File: src/rtl/pipe_ctrl_pkg.sv
// Shared types and decode helpers for the pipeline stall/flush sequencer.
//   ctrl_state_e  : sequencer state (RUN, DIV)
//   hazard_e      : winning hazard cause for the current cycle (priority-resolved)
//   ctrl_out_t    : per-stage stall/flush payload plus divider done pulse
package pipe_ctrl_pkg;

  localparam int unsigned DIV_CYCLES_DEF = 36;
  localparam int unsigned CNT_W_DEF      = 32;

  typedef enum logic {
    ST_RUN = 1'b0,
    ST_DIV = 1'b1
  } ctrl_state_e;

  typedef enum logic [2:0] {
    HZ_NONE       = 3'd0,
    HZ_FREEZE     = 3'd1,
    HZ_EXCEPTION  = 3'd2,
    HZ_DIV        = 3'd3,
    HZ_MISPREDICT = 3'd4,
    HZ_DIV_START  = 3'd5,
    HZ_LOAD_USE   = 3'd6
  } hazard_e;

  typedef struct packed {
    logic stall_f;
    logic stall_d;
    logic stall_e;
    logic stall_m;
    logic stall_w;
    logic flush_d;
    logic flush_e;
    logic flush_m;
    logic flush_w;
    logic div_done;
  } ctrl_out_t;

  // Width of the divider down-counter for a given E residency.
  function automatic int unsigned div_cnt_width(input int unsigned cycles);
    return $clog2(cycles);
  endfunction

  // Priority resolution; a mispredict is never acted on while a divide owns E.
  function automatic hazard_e hazard_select(input logic freeze, input logic exception,
                                            input logic mispredict, input logic in_div,
                                            input logic div_start, input logic load_use);
    if (freeze)          return HZ_FREEZE;
    else if (exception)  return HZ_EXCEPTION;
    else if (in_div)     return HZ_DIV;
    else if (mispredict) return HZ_MISPREDICT;
    else if (div_start)  return HZ_DIV_START;
    else if (load_use)   return HZ_LOAD_USE;
    else                 return HZ_NONE;
  endfunction

  // Stall/flush pattern for the winning cause.
  function automatic ctrl_out_t ctrl_decode(input hazard_e hz, input logic div_zero);
    ctrl_out_t o;
    o = '0;
    case (hz)
      HZ_FREEZE: begin
        o.stall_f = 1'b1; o.stall_d = 1'b1; o.stall_e = 1'b1;
        o.stall_m = 1'b1; o.stall_w = 1'b1;
      end
      HZ_EXCEPTION: begin
        o.flush_d = 1'b1; o.flush_e = 1'b1; o.flush_m = 1'b1; o.flush_w = 1'b1;
      end
      HZ_MISPREDICT: o.flush_d = 1'b1;
      HZ_DIV: begin
        if (div_zero) begin
          o.div_done = 1'b1;
        end else begin
          o.stall_f = 1'b1; o.stall_d = 1'b1; o.stall_e = 1'b1; o.flush_m = 1'b1;
        end
      end
      HZ_DIV_START: begin
        o.stall_f = 1'b1; o.stall_d = 1'b1; o.stall_e = 1'b1; o.flush_m = 1'b1;
      end
      HZ_LOAD_USE: begin
        o.stall_f = 1'b1; o.stall_d = 1'b1; o.flush_e = 1'b1;
      end
      default: o = '0;
    endcase
    return o;
  endfunction

endpackage

File: src/rtl/ctrl_div_counter.sv
// Divider latency down-counter: clear > load > decrement > hold.
//   clk, rst (async, active-low) | clr, load, load_val, dec | cnt (registered), zero_c
module ctrl_div_counter #(
  parameter int unsigned W = 6
) (
  input  logic         clk,
  input  logic         rst,
  input  logic         clr,
  input  logic         load,
  input  logic [W-1:0] load_val,
  input  logic         dec,
  output logic [W-1:0] cnt,
  output logic         zero_c
);

  always_ff @(posedge clk or negedge rst) begin
    if (!rst)      cnt <= '0;
    else if (clr)  cnt <= '0;
    else if (load) cnt <= load_val;
    else if (dec)  cnt <= cnt - W'(1);
  end

  assign zero_c = (cnt == '0);

endmodule

File: src/rtl/pipeline_hazard_ctrl.sv
// Stall/flush sequencer for the 5-stage core plus divider latency tracking.
// Optional feature macro: PERF_CNT_EN (stall/flush performance counters).
//   clk, rst (async, active-low)
//   i_stall, d_stall                     : cache waits, freeze the whole pipe
//   mem_readE, reg_writeE, rsD, rtD      : load-use detection
//   div_startE                           : DIV/DIVU in E
//   mispredictM, exceptionM              : redirect causes in M
//   stallF..W, flushD..W                 : per-register controls (combinational)
//   div_doneE, div_busy                  : divider status
//   stall_cycles, flush_events           : perf counters (0 unless PERF_CNT_EN)
module pipeline_hazard_ctrl
  import pipe_ctrl_pkg::*;
#(
  parameter int unsigned DIV_CYCLES = DIV_CYCLES_DEF,
  parameter int unsigned CNT_W      = CNT_W_DEF
) (
  input  logic             clk,
  input  logic             rst,
  input  logic             i_stall,
  input  logic             d_stall,
  input  logic             mem_readE,
  input  logic [4:0]       reg_writeE,
  input  logic [4:0]       rsD,
  input  logic [4:0]       rtD,
  input  logic             div_startE,
  input  logic             mispredictM,
  input  logic             exceptionM,
  output logic             stallF,
  output logic             stallD,
  output logic             stallE,
  output logic             stallM,
  output logic             stallW,
  output logic             flushD,
  output logic             flushE,
  output logic             flushM,
  output logic             flushW,
  output logic             div_doneE,
  output logic             div_busy,
  output logic [CNT_W-1:0] stall_cycles,
  output logic [CNT_W-1:0] flush_events
);

  localparam int unsigned DIV_CNT_W = div_cnt_width(DIV_CYCLES);

  ctrl_state_e          state_q, state_d;
  logic                 done_q, done_d;
  logic [DIV_CNT_W-1:0] div_cnt;
  logic                 div_zero_c;
  logic                 cnt_clr, cnt_load, cnt_dec;
  logic                 freeze_c, load_use_c, div_start_ok_c;
  hazard_e              hz_c;
  ctrl_out_t            out_c;

  // Hazard detection and output decode; everything is forced low while in reset.
  always_comb begin
    freeze_c       = i_stall | d_stall;
    load_use_c     = mem_readE && (reg_writeE != 5'd0) &&
                     ((reg_writeE == rsD) || (reg_writeE == rtD));
    // The divide that just completed is still visible for one cycle; do not restart it.
    div_start_ok_c = div_startE && !done_q;
    hz_c           = hazard_select(freeze_c, exceptionM, mispredictM,
                                   state_q == ST_DIV, div_start_ok_c, load_use_c);
    out_c          = ctrl_decode(hz_c, div_zero_c);
    if (!rst) out_c = '0;
  end

  // Next state and divider counter control.
  always_comb begin
    state_d  = state_q;
    done_d   = done_q;
    cnt_clr  = 1'b0;
    cnt_load = 1'b0;
    cnt_dec  = 1'b0;
    case (hz_c)
      HZ_FREEZE: ;
      HZ_EXCEPTION: begin
        state_d = ST_RUN;
        cnt_clr = 1'b1;
        done_d  = 1'b0;
      end
      HZ_DIV: begin
        if (div_zero_c) begin
          state_d = ST_RUN;
          done_d  = 1'b1;
        end else begin
          cnt_dec = 1'b1;
          done_d  = 1'b0;
        end
      end
      HZ_DIV_START: begin
        state_d  = ST_DIV;
        cnt_load = 1'b1;
        done_d   = 1'b0;
      end
      default: begin
        state_d = ST_RUN;
        done_d  = 1'b0;
      end
    endcase
  end

  // State register.
  always_ff @(posedge clk or negedge rst) begin
    if (!rst) begin
      state_q <= ST_RUN;
      done_q  <= 1'b0;
    end else begin
      state_q <= state_d;
      done_q  <= done_d;
    end
  end

  // Start cycle counts as one of the DIV_CYCLES, and the zero cycle is the done cycle.
  ctrl_div_counter #(.W(DIV_CNT_W)) u_div_counter (
    .clk      (clk),
    .rst      (rst),
    .clr      (cnt_clr),
    .load     (cnt_load),
    .load_val (DIV_CNT_W'(DIV_CYCLES - 2)),
    .dec      (cnt_dec),
    .cnt      (div_cnt),
    .zero_c   (div_zero_c)
  );

  assign stallF    = out_c.stall_f;
  assign stallD    = out_c.stall_d;
  assign stallE    = out_c.stall_e;
  assign stallM    = out_c.stall_m;
  assign stallW    = out_c.stall_w;
  assign flushD    = out_c.flush_d;
  assign flushE    = out_c.flush_e;
  assign flushM    = out_c.flush_m;
  assign flushW    = out_c.flush_w;
  assign div_doneE = out_c.div_done;
  assign div_busy  = (state_q == ST_DIV);

`ifdef PERF_CNT_EN
  logic [CNT_W-1:0] stall_cycles_q, flush_events_q;

  // Free-running wrap-around perf counters, cleared only by reset.
  always_ff @(posedge clk or negedge rst) begin
    if (!rst) begin
      stall_cycles_q <= '0;
      flush_events_q <= '0;
    end else begin
      stall_cycles_q <= stall_cycles_q + CNT_W'(out_c.stall_f);
      if (!freeze_c && (exceptionM || mispredictM))
        flush_events_q <= flush_events_q + CNT_W'(1);
    end
  end

  assign stall_cycles = stall_cycles_q;
  assign flush_events = flush_events_q;
`else
  assign stall_cycles = '0;
  assign flush_events = '0;
`endif

  // A branch resolving in M implies E was not held by a divide.
  mispredict_in_div_a: assert property (@(posedge clk) disable iff (!rst)
    !(state_q == ST_DIV && mispredictM && !freeze_c && !exceptionM));

endmodule

File: config.mk
export PLATFORM = ihp-sg13g2
export DESIGN_NAME = pipeline_hazard_ctrl
export DESIGN_NICKNAME = d
export VERILOG_FILES = /design/src/rtl/pipe_ctrl_pkg.sv /design/src/rtl/ctrl_div_counter.sv /design/src/rtl/pipeline_hazard_ctrl.sv
export SDC_FILE = /design/constraint.sdc
export NUM_CORES = 1
export LEC_CHECK = 0
export BUFFER_PORTS_ARGS = -buffer_cell sg13g2_buf_2
export CAP_MARGIN = 20
export CORE_MARGIN = 20
export CORE_UTILIZATION = 44
export CTS_CLUSTER_SIZE = 5
export DETAILED_ROUTE_END_ITERATION = 7
export PLACE_DENSITY = 0.91
export SLEW_MARGIN = 0
export SYNTH_ARGS = -nofsm -noshare
export SYNTH_HDL_FRONTEND = slang
export SYNTH_SLANG_ARGS = --single-unit
File: constraint.sdc
create_clock -name clk -period 2 [get_ports clk]
set_clock_uncertainty 0.2 [all_clocks]
set_input_delay 0.1 -clock clk [delete_from_list [all_inputs] [get_ports clk]]
set_output_delay 0.1 -clock clk [all_outputs]
set_load 0.02 [all_outputs]
# Yosys cells after proc, flatten, opt, wreduce, memory -nomap -nowiden
# Index checks and enable logic that the tools add are counted.
[word_totals]
register_bits = 8
output_inout_bits = 75
wordCells = 55
[op_classes]
add_sub_neg = 1
eq_ne = 9
muxes = 26
bitwise_logic = 2
reduce_logical = 14
[ops]
columns = ["op", "count"]
rows = [
  ["$mux W3", 7],
  ["$mux W6", 3],
  ["$eq A5 B5 Y1", 2],
  ["$mux W10", 1],
  ["$eq A3 B3 Y1 const B", 3],
  ["$mux W1", 9],
  ["$reduce_or A2 Y1", 4],
  ["$eq A3 B2 Y1 const B", 2],
  ["$logic_not A6 Y1", 1],
  ["$pmux W1 S2", 3],
  ["$sub A6 B1 Y6 const B", 1],
  ["$reduce_bool A5 Y1", 1],
  ["$pmux W2 S2", 1],
  ["$eq A3 B1 Y1 const B", 1],
  ["$logic_and A1 B1 Y1", 3],
  ["$pmux W1 S3", 1],
  ["$reduce_bool A3 Y1", 1],
  ["$reduce_or A3 Y1", 1],
  ["$mux W2", 1],
  ["$ne A2 B2 Y1 const B", 1],
  ["$reduce_and A2 Y1", 1],
  ["$logic_not A1 Y1", 1],
  ["$logic_or A1 B1 Y1", 1],
  ["$not A1 Y1", 1],
  ["$or A1 B1 Y1", 1],
]

# Logic depth before layout (Yosys ltp)
[depth]
ltp_word = 14
ltp_mapped = 6

# Modules after synthesis
# From an unflattened synthesis, not the netlist that was laid out.
[unflattened]
hier_cells = 171
hier_area_um2 = 1827.0
[by_module_without_submodules]
columns = ["mod", "instances", "cells_each", "area_per_inst_um2"]
rows = [
  ["pipeline_hazard_ctrl", 1, 136, 1239.2],
  ["ctrl_div_counter", 1, 35, 587.9],
]

# Least setup slack after synthesis
# Ideal clock, no wire load.
[synth_path]
path_kind = "flip-flop to output port"
start = "register u_div_counter.cnt[0]"
end = "output port stallF"
arrival_ps = 1120
setup_slack_ps = 580
stages_incl_launch_ff = 7
n_path_buf = 1
path_cell_list = "dfrbpq_1 > or4_1 > nor3_2 > nor3_1 > o21ai_1 > nand3_1 > buf_1"
[synth_between]
elab_chain_len = 4
[synth_lines]
columns = ["item", "line", "rtl"]
rows = [
  ["start, declared", "ctrl_div_counter.sv:12", "output logic [W-1:0] cnt,"],
  ["start signal, assigned", "ctrl_div_counter.sv:19", "else if (load) cnt <= load_val;"],
  ["start signal, assigned", "ctrl_div_counter.sv:20", "else if (dec) cnt <= cnt - W'(1);"],
  ["$logic_not A6 Y1", "ctrl_div_counter.sv:23", "assign zero_c = (cnt == '0);"],
  ["$mux W3", "pipe_ctrl_pkg.sv:70", "if (div_zero) begin"],
  ["$pmux W2 S2", "pipe_ctrl_pkg.sv:60", "case (hz)"],
  ["$mux W10", "pipeline_hazard_ctrl.sv:64", "if (!rst) out_c = '0;"],
  ["end, declared", "pipeline_hazard_ctrl.sv:28", "output logic stallF,"],
]
# Every way passes these cells.

# Final worst setup path
[layout_path]
start = "register u_div_counter.cnt[0]"
end = "output port stallD"
[layout_between]
elab_chain_len = 4
[layout_lines]
columns = ["item", "line", "rtl"]
rows = [
  ["$logic_not A6 Y1", "ctrl_div_counter.sv:23", ""],
  ["$mux W3", "pipe_ctrl_pkg.sv:70", ""],
  ["$pmux W2 S2", "pipe_ctrl_pkg.sv:60", ""],
  ["$mux W10", "pipeline_hazard_ctrl.sv:64", ""],
  ["end, declared", "pipeline_hazard_ctrl.sv:29", "output logic stallD,"],
]
# Every way passes these cells.

==> impl_results.md <==
- N_diodes: 0
- Fillers: 224
- Initial Util: 49.3%
- Setup TNS: 0 ns
- Max capacitance violation total: 0
- Horiz. Die Dim: 103 µm
- RSZ-0062 raised after global routing: no
- Slew Viols, Final: 0
- Worst-path clk slew: 0.05 ns
- Largest net degree at the start of global routing: 9
- Run status: finished, final reports clean
- Routed Wire Length: 4820 µm
- Drt drc: 0
- Slew HR: 87.5%
- Clock root cell: buf_2
- Max Fclk: 0.633 GHz
- Critical path data arrival time: 1.28 ns
- Vias: 857
- Worst-Margin Slew: 0.313 ns
- Final period utilization: 79.0%
- Setup violators final: 0
- H-tree Lvls: 1
- Tapcells: 0
- Syn-to-layout area delta: 18.6%
- PwrDens: 250 nW/µm²
- Die area: 10,600 µm²
- Peak supply drop: 1.68 mV
- Final layout net count: 224
- Router iterations before antenna repair: 4
- Synth cell types: 23
- Gate Count Post-Synth: 164
- Cts bufs inserted: 3
- Flop and latch count out of synthesis: 8
- Post-route ant nets: 0
- Pins over their fanout limit: 0
- IO buf count: 33
- Critical path class: reg -> out
- Initial antenna violation count: 0
- First-pass GRT wire length: 7060 µm
- Type of origin of the critical path: flop
- Die Ht: 103 µm
- Core area: 3540 µm²
- Worst Path Required: 1.70 ns
- Synthesis Warnings: 1
- Row count: 15
- Routed wire per std cell: 24.2 µm
- Total grt overflow: 0
- Iteration-0 DRC Markers: 46
- Vias per inst: 4.31
- Min Tclk post-route: 1.58 ns
- Register area share after synthesis: 22.5%
- I/O pin count: 98
- P_leak: 95.1 nW
- PostCTS Resize Cnt: 0
- Sink Count: 8
- Clock Latency Late Sink: 0.15 ns
- TritonCTS clock tree: built
- Hpwl dp: 4360 µm
- Crit. End Element: primary output
- Synthesized cell area: 1750 µm²
- GPL Wtd Cong: 0.588
- Global Route Usage Sum: 6.39%
- Average size of a mapped cell: 10.6 µm²
- Layout cell share with drive strength beyond 1: 18.6%
- Post-Route Utilization: 58.5%
- Final Hold Viols: 0
- Worst hold path class: in -> reg
- Critical Path Fanout Max: 8
- Vias in the first global route: 965
- Clk buf depth: 2
-- stage by stage --
stage / power (mW) / std cells / area, µm² / hold slack, ns / setup slack [ns]
floorplan: 0.422 / 227 / 2200 / -0.00299 / 0.580
global placement: 0.443 / 195 / 2030 / 0.111 / 0.640
detailed placement: 0.447 / 195 / 2030 / 0.114 / 0.609
CTS: 0.511 / 199 / 2070 / 0.0452 / 0.425
global route: 0.550 / 199 / 2070 / 0.0467 / 0.314
finish: 0.518 / 199 / 2070 / 0.0456 / 0.420
-- cells in the final DEF, fill, tap and decap left out, types with 4 or more instances in the layout --
cell / Yosys / final
a21oi_1: 9 / 9
buf_2: 2 / 36
dfrbpq_1: 8 / 8
inv_1: 6 / 6
nand2_1: 5 / 5
nor2_1: 14 / 14
nor3_1: 5 / 5
o21ai_1: 10 / 10
or4_1: 4 / 4
tielo: 1 / 64
xor2_1: 10 / 10
-- synthesized netlist by cell type (all sizes together) --
library cell | n | share of area, %
buf | 68 | 28
nor2 | 14 | 5.8
o21ai | 10 | 5.2
xor2 | 10 | 8.3
a21oi | 9 | 4.7
dfrbpq | 8 | 22
inv | 6 | 1.9
nor3 | 6 | 3.5
nand2 | 5 | 2.1
or4 | 4 | 3.3
and2 | 3 | 1.6
nand3 | 3 | 1.6
nor2b | 3 | 1.6
nor4 | 3 | 1.9
or2 | 3 | 1.6
xnor2 | 3 | 2.5
a22oi | 2 | 1.2
and3 | 1 | 0.73
nand2b | 1 | 0.52
nand3b | 1 | 0.73
tielo | 1 | 0.42
-- registers in the layout, summed over array words and instances (netlist names) --
register,count
u_div_counter.cnt,6
div_busy,1
done_q,1
-- worst max-delay path, stage by stage (launching register included) --
cell and delay, ns:
dfrbpq_1 0.23, or4_1 0.26, nor3_2 0.23, nor3_1 0.08
o21ai_1 0.09, nand3_1 0.10, buf_2 0.12
-- power breakdown --
part | total [mW] | internal [mW] | switching, mW
clock network | 0.0641 | 0.0297 | 0.0344
logic | 0.192 | 0.0591 | 0.133
registers | 0.262 | 0.245 | 0.0172
total | 0.518 | 0.334 | 0.184
-- metal layers --
metal	track usage, %	wire length [µm]	up-vias
Metal5	0	0	-
Metal4	0	109	0
Metal3	10.3	2080	12
Metal2	16.0	2630	366
Metal1	-	-	479
-- path summary, 6_finish.rpt --
path | from | to | slack (ns) | depth (start not counted)
max | u_div_counter.cnt[0]$_DFFE_PN0P_ | stallD | 0.42 | 6
min | exceptionM | done_q$_DFFE_PN0N_ | 0.05 | 5
min in group asynchronous | rst | u_div_counter.cnt[5]$_DFFE_PN0P_ | 0.34 | 2
max in group asynchronous | rst | u_div_counter.cnt[3]$_DFFE_PN0P_ | 1.00 | 3
min reg2reg | u_div_counter.cnt[1]$_DFFE_PN0P_ | u_div_counter.cnt[1]$_DFFE_PN0P_ | 0.13 | 2
max reg2reg | u_div_counter.cnt[0]$_DFFE_PN0P_ | u_div_counter.cnt[3]$_DFFE_PN0P_ | 0.68 | 5
-- cell type report --
type,count,area [µm²],area share (%)
Multi-Input combinational cell,81,816,39.4
Timing Repair Buffer,37,337,16.3
Sequential cell,8,392,18.9
Tie cell,64,464,22.4
Inverter,6,32.7,1.58
Clock buffer,3,27.2,1.31
-- cells by family after synthesis --
group / Yosys count / synth area share (%)
xor gates and xnor gates: 13 / 10.8
other: 1 / 0.416
buffers and inverters: 74 / 30.4
DFF: 8 / 22.5
and+or+nand+nor: 47 / 24.8
AOI/OAI and AO/OA: 21 / 11.1
-- repair_timing --
action,in CTS,in global routing
endpoints found under the setup margin,0,0
endpoints found under the hold margin,3,0
hold buffers,1,0
setup buffers,0,0
(Power assumes the default switching activity.)
